### src/rtl/remote_ctrl_pkg.sv
// remote_ctrl_pkg
// Shared definitions for the IR remote motor driver: command codes from the
// IR decoder, H-bridge motor patterns, the FSM state type, and a helper that
// spots a direction reversal on a single motor.
//
// Motor pattern layout: [3:2] = left motor {IN1, IN2}, [1:0] = right motor
// {IN3, IN4}. Per motor: 10 = forward, 01 = reverse, 00 = coast.
package remote_ctrl_pkg;

    localparam logic [2:0] CMD_STOP  = 3'd0;
    localparam logic [2:0] CMD_FWD   = 3'd1;
    localparam logic [2:0] CMD_BACK  = 3'd2;
    localparam logic [2:0] CMD_LEFT  = 3'd3;
    localparam logic [2:0] CMD_RIGHT = 3'd4;

    localparam logic [3:0] MOT_STOP  = 4'b0000;
    localparam logic [3:0] MOT_FWD   = 4'b1010;
    localparam logic [3:0] MOT_BACK  = 4'b0101;
    localparam logic [3:0] MOT_LEFT  = 4'b0010;
    localparam logic [3:0] MOT_RIGHT = 4'b1000;

    typedef enum logic {
        RUN  = 1'b0,
        DEAD = 1'b1
    } state_t;

    // True when one motor would switch straight between forward and reverse,
    // which would short the H-bridge through both legs if done in one step.
    function automatic logic pair_reverses(input logic [1:0] cur,
                                           input logic [1:0] nxt);
        return ((cur == 2'b10) && (nxt == 2'b01)) ||
               ((cur == 2'b01) && (nxt == 2'b10));
    endfunction

endpackage

### src/rtl/remote_ctrl_decode.sv
// remote_ctrl_decode
// Purely combinational map from a registered IR command code to the desired
// H-bridge pattern. Codes 5-7 are invalid and fall back to stop.
//
// Ports:
//   cmd    - 3-bit command code (0 stop, 1 fwd, 2 back, 3 left, 4 right)
//   target - 4-bit desired motor pattern
module remote_ctrl_decode
    import remote_ctrl_pkg::*;
(
    input  logic [2:0] cmd,
    output logic [3:0] target
);

    always_comb begin
        target = MOT_STOP;
        case (cmd)
            CMD_STOP:  target = MOT_STOP;
            CMD_FWD:   target = MOT_FWD;
            CMD_BACK:  target = MOT_BACK;
            CMD_LEFT:  target = MOT_LEFT;
            CMD_RIGHT: target = MOT_RIGHT;
            default:   target = MOT_STOP;
        endcase
    end

endmodule

### src/rtl/remote_ctrl.sv
// remote_ctrl
// Command-to-motor driver for the smart car IR remote path. Registers the IR
// command, decodes it to an H-bridge pattern, and applies it to the motors.
// Whenever either motor would flip directly between forward and reverse, both
// motors are held in coast for DEAD_CYCLES cycles first.
//
// Parameters:
//   DEAD_CYCLES - coast cycles inserted before a reversal (1..255)
// Ports:
//   clk   - system clock, rising edge
//   rst_n - asynchronous active-low reset
//   data  - 3-bit command code from the IR decoder
//   motor - registered H-bridge lines {left IN1, IN2, right IN3, IN4}
module remote_ctrl
    import remote_ctrl_pkg::*;
#(
    parameter int DEAD_CYCLES = 4
) (
    input  logic       clk,
    input  logic       rst_n,
    input  logic [2:0] data,
    output logic [3:0] motor
);

    localparam logic [7:0] DEAD_LOAD = 8'(DEAD_CYCLES - 1);

    logic [2:0] cmd_q;
    logic [3:0] target;
    logic       reversal;
    state_t     state;
    logic [7:0] count;

    // Input register: the command code is resampled every cycle.
    always_ff @(posedge clk or negedge rst_n) begin
        if (!rst_n) begin
            cmd_q <= CMD_STOP;
        end else begin
            cmd_q <= data;
        end
    end

    remote_ctrl_decode u_decode (
        .cmd    (cmd_q),
        .target (target)
    );

    assign reversal = pair_reverses(motor[3:2], target[3:2]) ||
                      pair_reverses(motor[1:0], target[1:0]);

    // Motor FSM. In RUN the target is applied directly unless it reverses a
    // motor; then both motors coast for DEAD_CYCLES cycles. The dead time is
    // fixed once started: later commands only choose what is applied at its end.
    // Leaving DEAD from an all-coast pattern can never itself be a reversal.
    always_ff @(posedge clk or negedge rst_n) begin
        if (!rst_n) begin
            state <= RUN;
            motor <= MOT_STOP;
            count <= 8'd0;
        end else begin
            case (state)
                RUN: begin
                    if (reversal) begin
                        motor <= MOT_STOP;
                        count <= DEAD_LOAD;
                        state <= DEAD;
                    end else begin
                        motor <= target;
                    end
                end
                DEAD: begin
                    if (count == 8'd0) begin
                        motor <= target;
                        state <= RUN;
                    end else begin
                        motor <= MOT_STOP;
                        count <= count - 8'd1;
                    end
                end
                default: begin
                    motor <= MOT_STOP;
                    state <= RUN;
                end
            endcase
        end
    end

endmodule

### config.mk
export PLATFORM = ihp-sg13g2
export DESIGN_NAME = remote_ctrl
export DESIGN_NICKNAME = d
export VERILOG_FILES = /design/src/rtl/remote_ctrl_pkg.sv /design/src/rtl/remote_ctrl_decode.sv /design/src/rtl/remote_ctrl.sv
export SDC_FILE = /design/constraint.sdc
export NUM_CORES = 1
export LEC_CHECK = 0
export BUFFER_PORTS_ARGS = -buffer_cell sg13g2_buf_4
export CAP_MARGIN = 20
export CORE_AREA = 25 25 88 91
export CTS_CLUSTER_SIZE = 4
export DETAILED_ROUTE_END_ITERATION = 8
export DIE_AREA = 0 0 113 116
export PLACE_DENSITY = 0.66
export SLEW_MARGIN = 40
export SYNTH_ARGS = -nofsm -noshare
export SYNTH_HDL_FRONTEND = slang
export SYNTH_HIERARCHICAL = 1
export SYNTH_SLANG_ARGS = --single-unit
### constraint.sdc
create_clock -name clk -period 1 [get_ports clk]
set_input_delay 0.05 -clock clk [delete_from_list [all_inputs] [get_ports clk]]
set_output_delay 0.05 -clock clk [all_outputs]
set_load 0.05 [all_outputs]
==> results.toml, run 1 <==
[run]
maxCapViolCount = 0

[detailed_routing]
drtIter0Drc = 105
ant_nets = 0
route.detailed.drc = 0
viasPerCell = 5.48
wl_per_cell_um = 19.9
dr.pass1.iters = 4
vias = 647
drt_wl_total_um = 2350

[synthesis]
ys_seq_elements = 16
synthDistinctLibCells = 20
post-synth-top-area-cell = "dfrbpq_1"
synth_top_area_share_pct = 54.1
synthCells = 92
yosysSeqAreaShare_pct = 54.1
synthesis.nets = 97
ys_top_cells_by_area = "dfrbpq_1 54%, inv_1 6.0%, a21oi_1 5.6%, o21ai_1 4.4%, nor2_1 4.0%"
synth_area_um2 = 1450
syn_area_per_cell_um2 = 15.8
yosysWarnings = 4

[finish]
multi_input_area_um2 = 566
seq_area_um2 = 789
num-nets-final = 125
final_cells = 118
area_growth_pct = 20.9
fillers = 245
drive_above_1_share_pct = 20.3
stdcell_area_um2 = 1750
mostFrequentLayoutCells = "15 x inv_1, 13 x dfrbpq_1, 11 x buf_1"
antenna_cells = 0
layout_commonest_cell = "inv_1"

[sta]
relSlewSlack_pct = 91.3
worstMarginPinSlew_ns = 0.217
min_period_ns = 0.991
fanout_violations = 0
slew_viol_final = 0
setup_tns_ns = 0
max_freq_mhz = 1010
setup_violations = 0
rsz0062_at_grt = "true"
finClkSkew_ns = 0.00665
finalHoldViolCount = 0
period_share_pct = 99.1
setup_slack_ns = 0.00928

[clock_tree]
cts_buffers = 5
path_clk_slew_ns = 0.05
cts.sinks = 16
htree_num_levels = 2
cts_root_buffer = "buf_2"
insertion_delay_ns = 0.18
cts_tree = "done"
clock_path_buffers = 2

[place]
place_congestion = 0.458
place_hpwl_um = 1750
port_buffers = 8
dp_slack_ns = 0.00920
postPlaceCellArea_um2 = 1630
dpl.cell_count = 109

[setup_path]
slowest_delay_ns = 0.21
cp_data_required_time_ns = 1.05
crit_chain = "xnor2_1, nor2_2, nor2b_1, a22oi_1, nand3_1, buf_2, o21ai_1"
critical-path-slowest-cell = "dfrbpq_2"
crit_fanout = 6
worstSetupPathType = "reg2reg"
end_kind = "flip-flop"
critPathArrivalTime_ns = 1.04
startpoint_type = "flip-flop"

[floorplanning]
row_count = 17
die_width_um = 113
nWellTaps = 0
dieArea_um2 = 13100
core_area_um2 = 4010
ioPinCount = 9
start_util_pct = 36.2
die_h_um = 116

[global_route]
grt_first_pass_wirelength_um = 4090
grt_pass1_vias = 706
grt_util_all_layers_pct = 2.87
grt_antenna_before_repair = 0
grt_overflow = 0
grt_max_degree = 9

[power]
p_sw_share_pct = 25.5
internal_power_mw = 1.29
p_leak_nw = 150
p_switching_mw = 0.442
seqPwrFrac_pct = 59.2
p_comb_share_pct = 27.4
p_clk_share_pct = 13.4
ir_drop_mv = 10.4
power_density_nw_per_um2 = 989
finalPower_mw = 1.73

[outcome]
status = "finished, final reports clean"

[hold_path]
hold_path.class = "in2async"
==> sequential cells by signal (all words and copies together) (netlist names) <==
signal  count
count       8
motor       4
cmd_q       3
state       1
==> Yosys cell counts <==
cell and instances:
a21oi_1 9, a22oi_1 3, and2_1 2, and3_1 2, buf_1 2, buf_4 1
dfrbpq_1 16, inv_1 16, mux2_2 1, nand2_1 6, nand3_1 3, nand4_1 3
nor2_1 8, nor2b_1 5, nor3_1 3, nor3_2 1, o21ai_1 7, or4_1 2
xnor2_1 1, xor2_1 1
==> logic make-up (layout without fill, tap and decap cells) <==
group | Yosys count | count (layout) | synth area share (%)
simple gates | 35 | 35 | 22.3
flops | 16 | 16 | 54.1
buf+inv | 19 | 45 | 8.01
xor+xnor | 2 | 2 | 2.00
compound gates | 19 | 19 | 12.3
mux | 1 | 1 | 1.38
==> per-stage QoR <==
stage	util [%]	hold slack, ns
6_report	43.7	0.0383
3_5_place_dp	40.7	0.142
2_1_floorplan	-	0.0822
5_1_grt	43.7	0.00983
4_1_cts	43.2	0.0339
3_3_place_gp	40.7	0.142
==> metal layers <==
metal   vias up  wire, um  global-route usage (%)
Metal1      372         -                       -
Metal2      269      1380                    7.07
Metal3        6       947                    4.65
Metal4        0        23                       0
Metal5        -         0                       0
==> final timing paths <==
kind | slack (ns) | to | start | cells past startpoint
worst max register to register | 0.009 | count[4] | cmd_q[2] | 7
worst max-delay path | 0.009 | count[4] | cmd_q[2] | 7
min in group clk | 0.33 | count[7] | count[7] | 2
worst min register to register | 0.33 | count[7] | count[7] | 2
max in group asynchronous | 0.68 | count[5] | rst_n | 2
worst min-delay path | 0.04 | cmd_q[2] | rst_n | 1
==> worst max-delay path: cells and delay by family (launching register included) <==
kind | cells | cell delay, ns
buffers and inverters | 1 | 0.13
flip-flops | 1 | 0.21
AO/OA/AOI/OAI | 2 | 0.19
XOR/XNOR | 1 | 0.10
AND/OR/NAND/NOR | 3 | 0.23
==> power by group through the flow <==
stage          logic [mW]  registers (mW)  clock network [mW]
2_1_floorplan       0.255            1.08                   0
3_3_place_gp        0.450            1.03                   0
3_5_place_dp        0.452            1.03                   0
4_1_cts             0.464            1.02               0.232
5_1_grt             0.528            1.03               0.274
6_report            0.476            1.03               0.232
==> layout make-up <==
class / instances / area share [%]
Sequential cell: 16 / 45.0
Inverter: 16 / 5.07
Clock buffer: 5 / 2.59
Multi-Input combinational cell: 57 / 32.3
Timing Repair Buffer: 24 / 15.0
==> repair_timing <==
item / 4_1_cts / 5_1_grt
hold buffers: 3 / 0
pin swaps: 1 / 1
hold endpoints to repair: 3 / 0
setup endpoints to repair: 7 / 13
setup buffers: 0 / 1
resized for setup: 2 / 5
(Power assumes the default switching activity.)
==> run 2, diff against run 1 <==
--- a/config.mk
+++ b/config.mk
@@ -5,13 +5,13 @@
 export SDC_FILE = /design/constraint.sdc
 export NUM_CORES = 1
 export LEC_CHECK = 0
-export BUFFER_PORTS_ARGS = -buffer_cell sg13g2_buf_4
 export CAP_MARGIN = 20
 export CORE_AREA = 25 25 88 91
 export CTS_CLUSTER_SIZE = 4
 export DETAILED_ROUTE_END_ITERATION = 8
 export DIE_AREA = 0 0 113 116
-export PLACE_DENSITY = 0.66
+export DONT_BUFFER_PORTS = 1
+export PLACE_DENSITY = 0.63
 export SLEW_MARGIN = 40
 export SYNTH_ARGS = -nofsm -noshare
 export SYNTH_HDL_FRONTEND = slang
==> constraint.sdc (replaced) <==
create_clock -name clk -period 1 [get_ports clk]
set_input_delay 0.1 -clock clk [delete_from_list [all_inputs] [get_ports clk]]
set_output_delay 0.1 -clock clk [all_outputs]
set_load 0.05 [all_outputs]
==> run 2 against run 1 <==
  * The run now ends with max-fanout violations, negative setup slack unresolved
  * Total power about the same
  * Sequential share of layout area increased by 2.1 points
  * Cell area shrank 4.6%
  * Critical path depth is the same
  * Clock skew fell by 0.0012 ns
  * Core utilization fell by 2.0 points
  * Critical endpoint is now motor[3]
==> results.toml, run 2 (same netlist as run 1, synthesis figures left out) <==
[setup_path]
rr_worst_depth = 7
r2r_end = "motor[3]"
ff2ff_setup_slack_ns = -0.02
worstSetupPathType = "reg2reg"
crit_chain = "xnor2_1, nor2_2, nor2b_1, a22oi_1, nand3_1, buf_2, a21oi_1"
critPathArrivalTime_ns = 1.08
r2r-start = "cmd_q[0]"
slowest_delay_ns = 0.21
cp_data_required_time_ns = 1.06
end_kind = "flip-flop"
startpoint_type = "flip-flop"
crit_fanout = 5
critical-path-slowest-cell = "dfrbpq_2"

[sta]
max_freq_mhz = 980
fanout_violations = 1
setup_tns_ns = -0.0655
worstMarginPinSlew_ns = 0.436
setup_slack_ns = -0.0201
whs_ns = 0.302
finalHoldViolCount = 0
relSlewSlack_pct = 82.6
slew_viol_final = 0
finClkSkew_ns = 0.00548
period_share_pct = 102
setup_violations = 7
rsz0062_at_grt = "true"
min_period_ns = 1.02

[detailed_routing]
route.detailed.drc = 0
drt_wl_total_um = 2410
viasPerCell = 5.94
wl_per_cell_um = 21.3
vias = 671
dr.pass1.iters = 4
drtIter0Drc = 37
ant_nets = 0

[clock_tree]
path_clk_slew_ns = 0.05
htree_num_levels = 2
cts_buffers = 5
insertion_delay_ns = 0.19
cts_tree = "done"
cts.sinks = 16
cts_root_buffer = "buf_2"
clock_path_buffers = 2

[finish]
drive_above_1_share_pct = 14.2
antenna_cells = 0
fillers = 245
mostFrequentLayoutCells = "15 x inv_1, 13 x dfrbpq_1, 13 x buf_1"
num-nets-final = 120
largest-register = "count"
top_regs = "count x8, motor x4, cmd_q x3"
largest_reg_flops = 8
area_growth_pct = 15.4
final_util_pct = 41.7
layout_commonest_cell = "inv_1"

[power]
finalPower_mw = 1.73
power_density_nw_per_um2 = 1040
p_leak_nw = 153
ir_drop_mv = 11.5

[place]
port_buffers = 0
place_hpwl_um = 1760
place_congestion = 0.469

[global_route]
grt_pass1_vias = 708
grt_overflow = 0
grt_antenna_before_repair = 0
grt_first_pass_wirelength_um = 4100
grt_util_all_layers_pct = 2.93
grt_max_degree = 17

[floorplanning]
start_util_pct = 36.2
die_h_um = 116
row_count = 17
dieArea_um2 = 13100
core_area_um2 = 4010
ioPinCount = 9
nWellTaps = 0
die_width_um = 113

[outcome]
violations = "max-fanout violations, negative setup slack"
status = "finished with violations"

[run]
maxCapViolCount = 0

[hold_path]
min_from = "data[2]"
whs_endpoint = "cmd_q[2]"
worstHoldPathCells = 1
hold_path.class = "in2reg"
run 2: layer usage:
| metal | vias to the layer above | global-route usage, % | wire length, um |
|---|---|---|---|
| Metal5 | - | 0 | 0 |
| Metal4 | 0 | 0 | 26 |
| Metal3 | 13 | 5.01 | 1050 |
| Metal2 | 297 | 6.86 | 1330 |
| Metal1 | 361 | - | - |
run 2: layout make-up:
type                       count  area [um2]  share of cell area, %
multi-input combinational     57         566                   33.8
inverter                      16        88.9                   5.31
sequential                    16         789                   47.2
timing repair buffer          19         183                   11.0
clock buffer                   5        45.4                   2.71
run 2: how the worst max path moves through the flow:
stage	from	end	slack, ns	cells after the start
2_1_floorplan	cmd_q[0]	count[2]	0.02	7
3_3_place_gp	cmd_q[0]	motor[3]	0.02	6
3_5_place_dp	cmd_q[0]	count[4]	-0.02	7
4_1_cts	cmd_q[1]	count[4]	0.002	7
5_1_grt	cmd_q[0]	motor[3]	-0.10	7
6_report	cmd_q[0]	motor[3]	-0.02	7
run 2: power breakdown:
part	switching [mW]	internal, mW
sequential	0.0480	0.983
combinational	0.267	0.198
clock	0.137	0.0987
total	0.452	1.28
run 2: timing repair:
| item | 4_1_cts | 5_1_grt |
|---|---|---|
| hold buffers | 3 | 1 |
| gates resized for setup | 5 | 3 |
| endpoints found under the setup margin | 12 | 13 |
| pin swaps | 3 | 3 |
| hold endpoints to repair | 3 | 16 |
| setup buffers | 1 | 0 |
run 2: stage by stage:
stage          cells  setup WS (ns)  area, um2
3_5_place_dp     103        -0.0185       1530
5_1_grt          113         -0.104       1670
4_1_cts          112        0.00237       1640
3_3_place_gp     103         0.0188       1530
6_report         113        -0.0201       1670
2_1_floorplan     92         0.0244       1460
run 2: worst max-delay path: cells and delay by family, from the launching register on:
| family | cells | cell delay, ns |
|---|---|---|
| flops | 1 | 0.21 |
| simple gates | 3 | 0.26 |
| buf+inv | 1 | 0.13 |
| compound gates | 2 | 0.18 |
| xor+xnor | 1 | 0.13 |
==> run 3, diff against run 2 <==
--- a/config.mk
+++ b/config.mk
@@ -12,6 +12,7 @@
 export DIE_AREA = 0 0 113 116
 export DONT_BUFFER_PORTS = 1
 export PLACE_DENSITY = 0.63
+export REMOVE_ABC_BUFFERS = 1
 export SLEW_MARGIN = 40
 export SYNTH_ARGS = -nofsm -noshare
 export SYNTH_HDL_FRONTEND = slang
==> run 3 against run 2 <==
  * The run still ends with max-fanout violations, negative setup slack unresolved
  * Cell count is 11% higher
  * Critical path depth is 1 higher
  * Critical endpoint is now count[7]
  * Worst setup slack worse by 0.032 ns
  * Non-clock buffer count is 12 higher
==> results.toml, run 3 (same netlist as run 1, synthesis figures left out) <==
[detailed_routing]
route.detailed.drc = 0
wl_per_cell_um = 19.0
vias = 708
drtIter0Drc = 80
ant_nets = 0
dr.pass1.iters = 4
drt_wl_total_um = 2380
viasPerCell = 5.66

[outcome]
status = "finished with violations"
violations = "max-fanout violations, negative setup slack"

[finish]
largest-register = "count"
drive_above_1_share_pct = 15.2
top_regs = "count x8, motor x4, cmd_q x3"
num-nets-final = 132
largest_reg_flops = 8
area_growth_pct = 21.9
layout_commonest_cell = "buf_1"
antenna_cells = 0
fillers = 251
final_util_pct = 44.1
mostFrequentLayoutCells = "23 x buf_1, 14 x inv_1, 14 x dfrbpq_1"

[global_route]
grt_max_degree = 17
grt_first_pass_wirelength_um = 3970
grt_pass1_vias = 700
grt_util_all_layers_pct = 2.87
grt_antenna_before_repair = 0
grt_overflow = 0

[sta]
slew_viol_final = 0
relSlewSlack_pct = 82.7
setup_slack_ns = -0.0525
finalHoldViolCount = 0
min_period_ns = 1.05
period_share_pct = 105
finClkSkew_ns = 0.00797
fanout_violations = 1
worstMarginPinSlew_ns = 0.435
rsz0062_at_grt = "true"
whs_ns = 0.312
setup_violations = 3
max_freq_mhz = 950

[floorplanning]
nWellTaps = 0
ioPinCount = 9
die_h_um = 116
dieArea_um2 = 13100
row_count = 17
core_area_um2 = 4010
die_width_um = 113
start_util_pct = 36.2

[power]
ir_drop_mv = 7.34
p_leak_nw = 147
power_density_nw_per_um2 = 987

[setup_path]
worstSetupPathType = "reg2reg"
critPathArrivalTime_ns = 1.12
startpoint_type = "flip-flop"
crit_fanout = 6
end_kind = "flip-flop"
cp_data_required_time_ns = 1.07

[clock_tree]
cts_tree = "done"
htree_num_levels = 2
path_clk_slew_ns = 0.05
cts_buffers = 5
cts_root_buffer = "buf_2"
clock_path_buffers = 2
insertion_delay_ns = 0.18
cts.sinks = 16

[run]
maxCapViolCount = 0

[place]
port_buffers = 0
place_congestion = 0.466
place_hpwl_um = 1730

[hold_path]
hold_path.class = "reg2reg"
-- run 3: cell types whose count changed in the layout (fill, tap and decap cells not counted) --
cell      before  now
buf_1         13   23
inv_2          1    2
nor2b_2        0    1
dfrbpq_2       3    2
inv_1         15   14
nor2b_1        5    4
dfrbpq_1      13   14
buf_2          6    8
-- run 3: what timing repair did --
action | 4_1_cts | 5_1_grt
resized for setup | 5 | 6
endpoints found under the hold margin | 3 | 16
pin swaps | 2 | 5
hold buffers | 3 | 1
setup endpoints to repair | 13 | 13
setup buffers | 0 | 4
-- run 3: final cells by class --
cell class,count,area (um2),area share [%]
Clock buffer,5,45.4,2.57
Inverter,16,90.7,5.13
Multi-Input combinational cell,57,570,32.2
Sequential cell,16,787,44.6
Timing Repair Buffer,31,274,15.5
-- run 3: power by group --
part | total, mW | internal (mW) | switching (mW)
Clock | 0.229 | 0.0986 | 0.130
Combinational | 0.492 | 0.220 | 0.272
Sequential | 1.02 | 0.982 | 0.0414
-- run 3: worst paths after layout --
kind,start,end,slack (ns),cells after the start
setup reg to reg,cmd_q[0],count[7],-0.05,8
setup / recovery,cmd_q[0],count[7],-0.05,8
max in group asynchronous,rst_n,cmd_q[1],0.19,1
min in group asynchronous,rst_n,motor[0],0.78,1
hold / removal,count[7],count[7],0.31,2
hold reg to reg,count[7],count[7],0.31,2
-- run 3: metal layers --
metal / wire [um] / vias up / track usage (%)
Metal3: 948 / 15 / 4.28
Metal2: 1380 / 309 / 7.52
Metal1: - / 384 / -
Metal4: 52 / 0 / 0
Metal5: 0 / - / 0
-- run 3: per-stage QoR --
stage	worst slack (ns)	instances	power, mW	instance area, um2	setup TNS, ns
CTS	-0.0136	121	1.73	1710	-0.0217
finish	-0.0525	125	1.74	1770	-0.0923
global route	-0.120	125	1.85	1770	-0.896
floorplan	-0.122	89	1.31	1420	-1.11
detailed placement	-0.0444	113	1.49	1600	-0.407
global placement	-0.0330	113	1.48	1600	-0.0822
-- run 3: critical path, stage by stage, from the launching register on --
cell      delay, ns
dfrbpq_2       0.20
buf_1          0.07
nor2b_2        0.11
buf_2          0.09
nand4_1        0.13
nand3_1        0.10
buf_4          0.13
buf_1          0.07
a21oi_1        0.05
